`src/rtl/btb_pkg.sv`:
```
// rtl/btb_pkg.sv - shared BTB widths, way field layout, FSM encodings and helpers
package btb_pkg;

    localparam int IDX_W    = 3;
    localparam int TAG_W    = 27;
    localparam int TGT_W    = 32;
    localparam int WAY_W    = 64;
    localparam int SET_W    = 2 * WAY_W;
    localparam int WAY1_OFF = 64;
    localparam int WAY2_OFF = 0;

    localparam logic [1:0] FSM_STRONG_T  = 2'b00;
    localparam logic [1:0] FSM_WEAK_T    = 2'b01;
    localparam logic [1:0] FSM_WEAK_NT   = 2'b10;
    localparam logic [1:0] FSM_STRONG_NT = 2'b11;

    typedef struct packed {
        logic             valid;
        logic [TAG_W-1:0] tag;
        logic [TGT_W-1:0] target;
        logic [1:0]       fsm;
        logic [1:0]       rsvd;
    } way_t;

    // Both taken encodings have a clear MSB.
    function automatic logic is_taken(input logic [1:0] fsm);
        return (fsm == FSM_STRONG_T) || (fsm == FSM_WEAK_T);
    endfunction

endpackage

```
`src/rtl/btb_way_match.sv`:
```
// rtl/btb_way_match.sv - unpack one BTB way, compare its tag, decode taken
module btb_way_match
    import btb_pkg::*;
(
    input  logic [WAY_W-1:0] way_bits,
    input  logic [TAG_W-1:0] tag,
    output logic             hit,
    output logic             taken,
    output logic [TGT_W-1:0] target
);

    way_t w;
    logic unused_rsvd;

    assign w           = way_t'(way_bits);
    assign hit         = w.valid && (w.tag == tag);
    assign taken       = is_taken(w.fsm);
    assign target      = w.target;
    assign unused_rsvd = ^w.rsvd;

endmodule

```
`src/rtl/btb_lookup.sv`:
```
// rtl/btb_lookup.sv - two-way BTB storage, registered fetch prediction and write port
module btb_lookup
    import btb_pkg::*;
#(
    parameter int NSETS = 8,
    parameter int IDX_W = 3
) (
    input  logic               clk,
    input  logic               rst,
    input  logic               lookup_valid,
    input  logic [31:0]        lookup_pc,
    input  logic               stall,
    output logic               pred_valid,
    output logic               pred_hit,
    output logic               pred_way,
    output logic               pred_taken,
    output logic [31:0]        pred_target,
    output logic [31:0]        pred_next_pc,
    input  logic [31:0]        upd_pc,
    output logic [SET_W-1:0]   old_set,
    output logic               lru_victim,
    output logic               upd_hit1,
    output logic               upd_hit2,
    input  logic               write_en,
    input  logic [SET_W-1:0]   write_set,
    input  logic               write_alloc
);

    logic [SET_W-1:0] array_q [NSETS];
    logic [SET_W-1:0] array_d [NSETS];
    logic [NSETS-1:0] lru_q, lru_d;

    logic        pred_valid_q, pred_valid_d;
    logic        pred_hit_q, pred_hit_d;
    logic        pred_way_q, pred_way_d;
    logic        pred_taken_q, pred_taken_d;
    logic [31:0] pred_target_q, pred_target_d;
    logic [31:0] pred_next_pc_q, pred_next_pc_d;

    logic [IDX_W-1:0] lk_idx, upd_idx;
    logic [TAG_W-1:0] lk_tag, upd_tag;
    logic [SET_W-1:0] lk_set, upd_set;

    logic             lk_hit1, lk_hit2, lk_taken1, lk_taken2;
    logic [TGT_W-1:0] lk_tgt1, lk_tgt2;
    logic             lk_hit, lk_way, lk_taken;
    logic [31:0]      lk_target, lk_next_pc;

    logic             up_hit1, up_hit2;
    logic             unused_up_taken1, unused_up_taken2;
    logic [TGT_W-1:0] unused_up_tgt1, unused_up_tgt2;
    logic             unused_upd_lo;

    assign lk_idx        = lookup_pc[IDX_W+1:2];
    assign upd_idx       = upd_pc[IDX_W+1:2];
    assign lk_tag        = TAG_W'(lookup_pc >> (IDX_W + 2));
    assign upd_tag       = TAG_W'(upd_pc >> (IDX_W + 2));
    assign unused_upd_lo = ^{upd_pc[1:0], upd_pc[IDX_W+1:2]};

    // A same-index write this cycle is forwarded so fetch never sees a stale set.
    always_comb begin
        lk_set = array_q[lk_idx];
        if (write_en && (upd_idx == lk_idx)) begin
            lk_set = write_set;
        end
    end

    btb_way_match u_lk_w1 (
        .way_bits (lk_set[WAY1_OFF +: WAY_W]),
        .tag      (lk_tag),
        .hit      (lk_hit1),
        .taken    (lk_taken1),
        .target   (lk_tgt1)
    );

    btb_way_match u_lk_w2 (
        .way_bits (lk_set[WAY2_OFF +: WAY_W]),
        .tag      (lk_tag),
        .hit      (lk_hit2),
        .taken    (lk_taken2),
        .target   (lk_tgt2)
    );

    always_comb begin
        lk_hit     = lk_hit1 | lk_hit2;
        lk_way     = ~lk_hit1 & lk_hit2;
        lk_taken   = lk_hit1 ? lk_taken1 : (lk_hit2 & lk_taken2);
        lk_target  = lk_hit1 ? lk_tgt1 : (lk_hit2 ? lk_tgt2 : 32'd0);
        lk_next_pc = lk_taken ? lk_target : (lookup_pc + 32'd4);
    end

    // Write-side view is the pre-write array, deliberately unbypassed.
    assign upd_set    = array_q[upd_idx];
    assign old_set    = upd_set;
    assign lru_victim = lru_q[upd_idx];

    btb_way_match u_up_w1 (
        .way_bits (upd_set[WAY1_OFF +: WAY_W]),
        .tag      (upd_tag),
        .hit      (up_hit1),
        .taken    (unused_up_taken1),
        .target   (unused_up_tgt1)
    );

    btb_way_match u_up_w2 (
        .way_bits (upd_set[WAY2_OFF +: WAY_W]),
        .tag      (upd_tag),
        .hit      (up_hit2),
        .taken    (unused_up_taken2),
        .target   (unused_up_tgt2)
    );

    assign upd_hit1 = up_hit1;
    assign upd_hit2 = up_hit2 & ~up_hit1;

    always_comb begin
        pred_valid_d   = pred_valid_q;
        pred_hit_d     = pred_hit_q;
        pred_way_d     = pred_way_q;
        pred_taken_d   = pred_taken_q;
        pred_target_d  = pred_target_q;
        pred_next_pc_d = pred_next_pc_q;
        array_d        = array_q;
        lru_d          = lru_q;

        if (!stall) begin
            pred_valid_d = lookup_valid;
            if (lookup_valid) begin
                pred_hit_d     = lk_hit;
                pred_way_d     = lk_way;
                pred_taken_d   = lk_taken;
                pred_target_d  = lk_target;
                pred_next_pc_d = lk_next_pc;
                if (lk_hit) begin
                    lru_d[lk_idx] = ~lk_way;
                end
            end
        end

        // Applied last so an allocating write overrides a same-index hit update.
        if (write_en) begin
            array_d[upd_idx] = write_set;
            if (write_alloc) begin
                lru_d[upd_idx] = ~lru_q[upd_idx];
            end
        end
    end

    always_ff @(posedge clk) begin
        if (rst) begin
            array_q        <= '{default: '0};
            lru_q          <= '0;
            pred_valid_q   <= 1'b0;
            pred_hit_q     <= 1'b0;
            pred_way_q     <= 1'b0;
            pred_taken_q   <= 1'b0;
            pred_target_q  <= '0;
            pred_next_pc_q <= '0;
        end else begin
            array_q        <= array_d;
            lru_q          <= lru_d;
            pred_valid_q   <= pred_valid_d;
            pred_hit_q     <= pred_hit_d;
            pred_way_q     <= pred_way_d;
            pred_taken_q   <= pred_taken_d;
            pred_target_q  <= pred_target_d;
            pred_next_pc_q <= pred_next_pc_d;
        end
    end

    assign pred_valid   = pred_valid_q;
    assign pred_hit     = pred_hit_q;
    assign pred_way     = pred_way_q;
    assign pred_taken   = pred_taken_q;
    assign pred_target  = pred_target_q;
    assign pred_next_pc = pred_next_pc_q;

endmodule

```
`config.mk`:
```
export PLATFORM = ihp-sg13g2
export DESIGN_NAME = btb_lookup
export DESIGN_NICKNAME = d
export VERILOG_FILES = /design/src/rtl/btb_pkg.sv /design/src/rtl/btb_way_match.sv /design/src/rtl/btb_lookup.sv
export SDC_FILE = /design/constraint.sdc
export NUM_CORES = 2
export LEC_CHECK = 0
export BUFFER_PORTS_ARGS = -buffer_cell sg13g2_buf_2
export CAP_MARGIN = 5
export CORE_ASPECT_RATIO = 1.75
export CORE_MARGIN = 20
export CORE_UTILIZATION = 30
export DETAILED_ROUTE_END_ITERATION = 7
export PLACE_DENSITY = 0.43
export RECOVER_POWER = 50
export SLEW_MARGIN = 20
export SYNTH_ARGS = -nofsm -noshare
export SYNTH_HDL_FRONTEND = slang
export SYNTH_SLANG_ARGS = --single-unit
```
`constraint.sdc`:
```
create_clock -name clk -period 3.7 [get_ports clk]
set_input_delay 0 -clock clk [delete_from_list [all_inputs] [get_ports clk]]
set_output_delay 0 -clock clk [all_outputs]
set_load 0.02 [all_outputs]
```
`ihp-sg13g2_excerpts/config.mk`:
```
# Excerpt of ihp-sg13g2/config.mk
# A value set with ?= is a default, which the design's own settings replace.
export DONT_USE_CELLS += \
sg13g2_lgcp_1 \
sg13g2_sighold \
sg13g2_slgcp_1 \
sg13g2_dfrbp_2
export IO_PLACER_V ?= Metal2
export IO_PLACER_H ?= Metal3
export MIN_ROUTING_LAYER    ?= Metal2
export MAX_ROUTING_LAYER    ?= Metal5
```
`ihp-sg13g2_excerpts/tech.lef`:
```
# Excerpt of ihp-sg13g2/lef/sg13g2_tech.lef
LAYER Metal1
  TYPE ROUTING ;
  DIRECTION HORIZONTAL ;
  PITCH 0.42 ;
  WIDTH 0.16 ;
END Metal1
LAYER Metal2
  TYPE ROUTING ;
  DIRECTION VERTICAL ;
  PITCH 0.48 ;
  WIDTH 0.20 ;
END Metal2
LAYER Metal3
  TYPE ROUTING ;
  DIRECTION HORIZONTAL ;
  PITCH 0.42 ;
  WIDTH 0.20 ;
END Metal3
LAYER Metal4
  TYPE ROUTING ;
  DIRECTION VERTICAL ;
  PITCH 0.48 ;
  WIDTH 0.20 ;
END Metal4
LAYER Metal5
  TYPE ROUTING ;
  DIRECTION HORIZONTAL ;
  PITCH 0.42 ;
  WIDTH 0.20 ;
END Metal5
# Excerpt of ihp-sg13g2/lef/sg13g2_stdcell.lef
SITE CoreSite
  CLASS CORE ;
  SIZE 0.48 BY 3.78 ;
END CoreSite
```
`ihp-sg13g2_excerpts/setRC.tcl`:
```
# Excerpt of ihp-sg13g2/setRC.tcl
# Resistance in kohm and capacitance in pF, per um of wire. Final timing uses extracted values instead.
set_layer_rc -layer Metal2 -resistance 2.53519E-03 -capacitance 1.69121E-04
set_layer_rc -layer Metal3 -resistance 1.54329E-03 -capacitance 1.82832E-04
set_layer_rc -layer Metal4 -resistance 6.31424E-04 -capacitance 1.66454E-04
set_layer_rc -layer Metal5 -resistance 6.84051E-04 -capacitance 8.57431E-05
set_wire_rc -signal -resistance 2.07259E-03 -capacitance 1.73072E-04
set_wire_rc -clock -resistance 2.48603E-03 -capacitance 1.44812E-04
```
`ihp-sg13g2_excerpts/cells.lib`:
```
/* Parts of the Liberty data used for synthesis and timing (excerpt, values as in the source).
   Cells: for some kinds of gate, the type with the most instances after synthesis. It also covers
   part of the worst setup path after layout. Some of that path's arcs have their delay table, in
   full. Where several tables fit an arc's edges, the slowest sets its delay; tables that set no
   delay on this path are left out. Everything else is left out. */
/* ihp-sg13g2/lib/sg13g2_stdcell_typ_1p20V_25C.lib */
library (sg13g2_stdcell_typ_1p20V_25C) {
  delay_model : table_lookup;
  capacitive_load_unit (1,pf);
  leakage_power_unit : "1pW";
  time_unit : "1ns";
  voltage_unit : "1V";
  input_threshold_pct_fall : 50;
  input_threshold_pct_rise : 50;
  nom_temperature : 25;
  nom_voltage : 1.2;
  output_threshold_pct_fall : 50;
  output_threshold_pct_rise : 50;
  slew_lower_threshold_pct_fall : 20;
  slew_lower_threshold_pct_rise : 20;
  slew_upper_threshold_pct_fall : 80;
  slew_upper_threshold_pct_rise : 80;
  operating_conditions (sg13g2_stdcell_typ_1p20V_25C) {
    process : 1;
    temperature : 25;
    voltage : 1.2;
  }
  lu_table_template (TIMING_DELAY_7x7ds1) {
    variable_1 : input_net_transition;
    variable_2 : total_output_net_capacitance;
  }
  cell (sg13g2_a21oi_1) {
    area : 9.072;
    cell_leakage_power : 114.477;
    pin (Y) {
      direction : "output";
      function : "!((A1*A2)+B1)";
      max_capacitance : 0.3;
    }
    pin (A1) {
      direction : "input";
      capacitance : 0.00301392;
    }
    pin (A2) {
      direction : "input";
      capacitance : 0.00304949;
    }
    pin (B1) {
      direction : "input";
      capacitance : 0.00287829;
    }
  }
  cell (sg13g2_a22oi_1) {
    area : 10.8486;
    pin (Y) {
      direction : "output";
      function : "!((A1*A2)+(B1*B2))";
      max_capacitance : 0.3;
      timing () {
        related_pin : "A2";
        timing_sense : negative_unate;
        timing_type : combinational;
        when : "(A1 * B1)";
        cell_rise (TIMING_DELAY_7x7ds1) {
          index_1 ("0.0186, 0.0966, 0.174, 0.3294, 0.6408, 1.263, 2.5074");
          index_2 ("0.001, 0.0234, 0.039, 0.0648, 0.108, 0.18, 0.3");
          values ( \
            "0.0613914, 0.19217, 0.281642, 0.430346, 0.678371, 1.09188, 1.78201", \
            "0.0914372, 0.225951, 0.315976, 0.46448, 0.713476, 1.12657, 1.81727", \
            "0.110246, 0.254308, 0.345001, 0.493732, 0.742196, 1.15669, 1.84546", \
            "0.135567, 0.304329, 0.400462, 0.552075, 0.801306, 1.21529, 1.90483", \
            "0.166234, 0.383976, 0.495571, 0.660718, 0.918833, 1.33579, 2.02576", \
            "0.19977, 0.497113, 0.636707, 0.833165, 1.12242, 1.56313, 2.26241", \
            "0.24372, 0.647254, 0.836079, 1.09066, 1.4424, 1.95054, 2.70573" \
          );
        }
      }
    }
    pin (A1) {
      direction : "input";
      capacitance : 0.00310361;
    }
    pin (A2) {
      direction : "input";
      capacitance : 0.00309569;
    }
    pin (B1) {
      direction : "input";
      capacitance : 0.00303787;
    }
    pin (B2) {
      direction : "input";
      capacitance : 0.00301539;
    }
  }
  cell (sg13g2_buf_2) {
    area : 9.072;
    pin (X) {
      direction : "output";
      function : "A";
      max_capacitance : 0.6;
      timing () {
        related_pin : "A";
        timing_sense : positive_unate;
        timing_type : combinational;
        cell_rise (TIMING_DELAY_7x7ds1) {
          index_1 ("0.0186, 0.0966, 0.174, 0.3294, 0.6408, 1.263, 2.5074");
          index_2 ("0.001, 0.0468, 0.078, 0.1296, 0.216, 0.36, 0.6");
          values ( \
            "0.0560683, 0.126202, 0.169967, 0.241918, 0.362315, 0.562233, 0.895548", \
            "0.0935084, 0.164723, 0.20844, 0.280341, 0.400506, 0.601202, 0.934418", \
            "0.117733, 0.190429, 0.234213, 0.306203, 0.42641, 0.626761, 0.960431", \
            "0.152792, 0.229717, 0.272788, 0.344359, 0.46425, 0.664215, 0.997503", \
            "0.200937, 0.287749, 0.330368, 0.401223, 0.520785, 0.719891, 1.05289", \
            "0.26609, 0.368462, 0.411913, 0.48229, 0.601108, 0.800279, 1.13212", \
            "0.354724, 0.48041, 0.528316, 0.600564, 0.719995, 0.917843, 1.24889" \
          );
        }
      }
    }
    pin (A) {
      direction : "input";
      capacitance : 0.00261926;
    }
  }
  cell (sg13g2_dfrbpq_1) {
    area : 48.9888;
    cell_leakage_power : 510.516;
    pin (Q) {
      direction : "output";
      function : "IQ";
      max_capacitance : 0.3;
    }
    pin (CLK) {
      direction : "input";
      capacitance : 0.00276968;
    }
    pin (D) {
      direction : "input";
      capacitance : 0.00141962;
    }
    pin (RESET_B) {
      direction : "input";
      capacitance : 0.00508666;
    }
    ff (IQ,IQN) {
      clear : "RESET_B'";
      clocked_on : "CLK";
      next_state : "D";
    }
  }
  cell (sg13g2_nand2_1) {
    area : 7.2576;
    cell_leakage_power : 81.2456;
    pin (Y) {
      direction : "output";
      function : "!(A*B)";
      max_capacitance : 0.3;
    }
    pin (A) {
      direction : "input";
      capacitance : 0.00288593;
    }
    pin (B) {
      direction : "input";
      capacitance : 0.00297812;
    }
  }
  cell (sg13g2_nor2_1) {
    area : 7.2576;
    pin (Y) {
      direction : "output";
      function : "!(A+B)";
      max_capacitance : 0.3;
      timing () {
        related_pin : "B";
        timing_sense : negative_unate;
        timing_type : combinational;
        cell_rise (TIMING_DELAY_7x7ds1) {
          index_1 ("0.0186, 0.0966, 0.174, 0.3294, 0.6408, 1.263, 2.5074");
          index_2 ("0.001, 0.0234, 0.039, 0.0648, 0.108, 0.18, 0.3");
          values ( \
            "0.0354437, 0.167884, 0.257977, 0.406183, 0.654438, 1.06774, 1.75696", \
            "0.0583183, 0.203188, 0.293381, 0.442158, 0.690831, 1.10461, 1.79402", \
            "0.0706742, 0.236449, 0.327929, 0.476635, 0.725244, 1.14, 1.82824", \
            "0.0875366, 0.294866, 0.395804, 0.54924, 0.798443, 1.21217, 1.90141", \
            "0.110238, 0.382659, 0.507416, 0.682432, 0.944948, 1.36212, 2.05097", \
            "0.139966, 0.503209, 0.664244, 0.885028, 1.19355, 1.64636, 2.34522", \
            "0.178398, 0.659607, 0.878351, 1.16965, 1.5666, 2.11326, 2.89652" \
          );
        }
      }
    }
    pin (A) {
      direction : "input";
      capacitance : 0.00304068;
    }
    pin (B) {
      direction : "input";
      capacitance : 0.00291906;
    }
  }
}
```
======== Use of the excerpt's cells after synthesis ========
cells by type
  library cell                   number  area (µm²)
  nand2_1                        2164    15705.4
  a21oi_1                        1120    10160.6
  dfrbpq_1                       1100    53887.7
  a22oi_1                        787     8537.8
  nor2_1                         124     899.9
  buf_2                          58      526.2
  types not in the excerpt (31)  2092    24026.3
  all cells                      7445    113744.0

======== Cell delays on the worst setup path of the routed design ========
Extracted parasitics: loads include the wires, and delays are computed at the effective capacitance, not at the whole load.
start of the path
  kind .................................... input-to-output
  input arrival ........................... 0.0000 ns
arc by arc
  library cell  pins     edges         wire delay to the input (ns)  input transition (ns)  load capacitance (pF)  arc delay (ns)
  buf_1         A to X   rise to rise  0.0003                        0.0007                 0.0898                 0.2885
  buf_1         A to X   rise to rise  0.0042                        0.3670                 0.0552                 0.2956
  nor2_1        A to Y   rise to fall  0.0012                        0.2301                 0.0517                 0.2576
  and2_1        B to X   fall to fall  0.0006                        0.2004                 0.1300                 0.4208
  buf_1         A to X   fall to fall  0.0050                        0.4037                 0.0840                 0.3382
  buf_1         A to X   fall to fall  0.0034                        0.2642                 0.0295                 0.1950
  a22oi_1       A2 to Y  fall to rise  0.0004                        0.0996                 0.0039                 0.1098
  nand4_1       D to Y   rise to fall  0.0000                        0.0808                 0.0426                 0.4346
  xnor2_1       B to Y   fall to rise  0.0020                        0.4821                 0.0133                 0.2554
  nand4_1       D to Y   rise to fall  0.0003                        0.2075                 0.0038                 0.1560
  nor4_1        B to Y   fall to rise  0.0000                        0.0891                 0.0054                 0.1862
  nand4_1       A to Y   rise to fall  0.0001                        0.1556                 0.0146                 0.2174
  nor2_1        B to Y   fall to rise  0.0003                        0.2037                 0.0054                 0.1082
  buf_2         A to X   rise to rise  0.0000                        0.0903                 0.0248                 0.1272
end of the path
  data arrival time ....................... 3.4089 ns
  data required time ...................... 3.7000 ns
  setup slack ............................. 0.2911 ns

==> impl_metrics.yaml <==
floorplanning:
  dieArea_sq_mm: 0.4321
  nWellTaps: 0
  coreArea_sq_mm: 0.3762
  die_x_microns: 505.5
  ioPinCount: 397
  row_count: 214
  die_height_microns: 854.7
  initial_utilization_pct: 30.24
synth:
  synth_seq_cells: 1100
  ys_warn_count: 1
  avgSynthCellArea_sq_um: 15.28
  ys_types: 37
  synth_area_leaders: "dfrbpq_1 47%, nand2_1 14%, a21oi_1 8.9%"
  synth_top_area_share_pct: 47.38
  ys_seq_area_share_pct: 47.38
  synth_area_sq_mm: 0.1138
  syn_inst: 7445
  synth_top_cell_by_area: "dfrbpq_1"
route:
  initialDrtViolationCount: 6256
  finalWirelength_microns: 489400
  num_vias: 67690
  drt.antenna.violating_nets: 0
  drc_errors: 0
  first_pass_iters: 5
  wl_per_cell_microns: 50.76
  avgViaCountPerCell: 7.021
clock_network:
  cts_tree: "built"
  cts_made_buffers: 179
  clk_latency_ps: 420
  postCtsSetupBuffers: 0
  cts_root_buf: "buf_16"
  cts.clk_slew.worst_paths_ps: 20
  htree_levels: 5
  clock_path_buffers: 4
  cts.sinks: 1100
sta:
  hold_violations: 0
  worst_hold_slack_ps: 154.1
  max_freq_ghz: 0.2933
  fin_tns_setup_ps: 0
  fanout_violations: 1
  timing.clock.skew_ps: 15.51
  rsz0062_at_grt: "false"
  fin_crit_sh_pct: 92.13
  post-route-min-period_ps: 3409
  slew_violations: 0
  max_slew_margin_pct: 71.44
  fin_ws_ps: 291.1
  setup_viol: 0
  worst_slew_pin_slew_ps: 716.2
power_and_ir_drop:
  power_per_cell_area_mw_per_mm2: 225.7
  finalPower_mw: 31.19
  vdd_ir_drop_max_v: 0.01361
  power.static_leakage_nw: 15410
worst_setup_path:
  crit_start: "upd_pc[4]"
  cp.buffers_inverters: 5
  critical_path_required_ps: 3700
  critPathTopFamily: "simple AND/OR/NAND/NOR gates"
  worst_setup_path_end_kind: "primary output"
  crit_arrival_ps: 3410
  criticalPathCategory: "in2out"
  crit_path_max_fanout: 7
  worstReg2RegStart: "array_q[379]"
  crit_chain: "buf_1 > buf_1 > nor2_1 > and2_1 > buf_1 > buf_1 > a22oi_1 > nand4_1 > xnor2_1 > nand4_1 > nor4_1 > nand4_1 > nor2_1 > buf_2"
  slowest_delay_ps: 430
  crit_top_cell: "buf_1"
  start_kind: "input pin"
  cp_slowest_cell: "nand4_1"
placement:
  port_buffers: 394
  place_area_sq_mm: 0.1272
  gp_congestion: 0.5891
  place_hpwl_microns: 393400
  dp_cells: 9290
  dp_slack_ps: 239.6
finish:
  final_common_cell: "nand2_1"
  final_cell_mix: "2164 x nand2_1, 1161 x buf_1, 1120 x a21oi_1, 1100 x dfrbpq_1, 1100 x tiehi"
  syn_to_final_growth_pct: 21.45
  fill_cells: 24570
  drive_gt1_share_pct: 6.869
  nNetsFinal: 9815
  stdcell_area_sq_mm: 0.1382
  fin_cells: 9641
  postLayoutCoreUtil_pct: 36.73
status:
  status: "finished, violations left"
  violations: "max-fanout violations"
grt:
  antenna_found_initial: 21
  grt_usage_pct: 14.12
  grt_overflow: 0
  grt_pass1_wl_microns: 650400
  grt_max_degree: 9
  grt_pass1_vias: 63740
worst_hold_path:
  holdCritStartpoint: "lookup_pc[11]"
  hp-class: "in2reg"
run:
  drv_cap: 0
[final cells by class]
class	count	area, sq um	share of cell area, %
tie	1100	7983	5.778
multi-input combinational	5425	51730	37.44
timing repair buffer	1749	15090	10.92
clock inverter	1	10.89	0.007878
clock buffer	201	9117	6.598
sequential	1100	53890	39.00
antenna	3	16.33	0.01182
inverter	62	341.1	0.2469
[tightest hold or removal path: stages]
cell,delay [ps]
buf_2,170
xnor2_1,160
nor2_1,50
a22oi_1,80
o21ai_1,50
[path summary, 6_finish.rpt]
kind | to | slack (ps) | depth (start not counted)
setup / recovery | upd_hit2 | 290 | 14
hold / removal | pred_next_pc[11] | 150 | 5
setup reg to reg | pred_next_pc[1] | 950 | 12
hold reg to reg | array_q[577] | 300 | 2
[cells in the mapped netlist, drive strengths merged]
cell type / instances
a21o: 38
a21oi: 1122
a221oi: 101
a22oi: 787
and2: 64
and3: 17
and4: 10
buf: 857
dfrbpq: 1100
inv: 62
mux2: 228
mux4: 39
nand2: 2164
nand2b: 55
nand3: 58
nand3b: 17
nand4: 222
nor2: 128
nor2b: 23
nor3: 45
nor4: 33
o21ai: 149
or2: 9
or3: 21
or4: 1
tiehi: 1
xnor2: 70
xor2: 24
[cells by family after synthesis]
group                  share of synthesized area, %
AO/OA/AOI/OAI                                 19.37
XOR/XNOR                                      1.200
buffers and inverters                         7.161
flip-flops                                    47.38
multiplexers                                  4.943
other                                      0.006381
AND/OR/NAND/NOR                               19.95
[per-layer routing]
metal	part of all wire [%]	track usage, %	wire length, microns	up-vias
Metal1	-	-	-	30370
Metal3	41	20.84	202300	3792
Metal4	9.0	1.755	44010	134
Metal5	0.26	0.006984	1273	-
Metal2	49	35.43	241800	33400
[power by group]
| part | total [mW] | internal, mW | switching (mW) |
|---|---|---|---|
| logic | 2.41 | 0.689 | 1.72 |
| clock network | 12.2 | 7.91 | 4.26 |
| registers | 16.6 | 16.4 | 0.164 |
[flip-flops by register name (all words and copies together), names as in the netlist]
| name | flops |
|---|---|
| array_q | 1024 |
| lru_q | 8 |
| pred_hit | 1 |
| pred_next_pc | 32 |
| pred_taken | 1 |
| pred_target | 32 |
| pred_valid | 1 |
| pred_way | 1 |
[timing repair]
action / CTS / global route
hold buffers: 146 / 0
gates resized for setup: 0 / 0
endpoints found under the hold margin: 1068 / 0
Power figures use the tool's default switching activity.
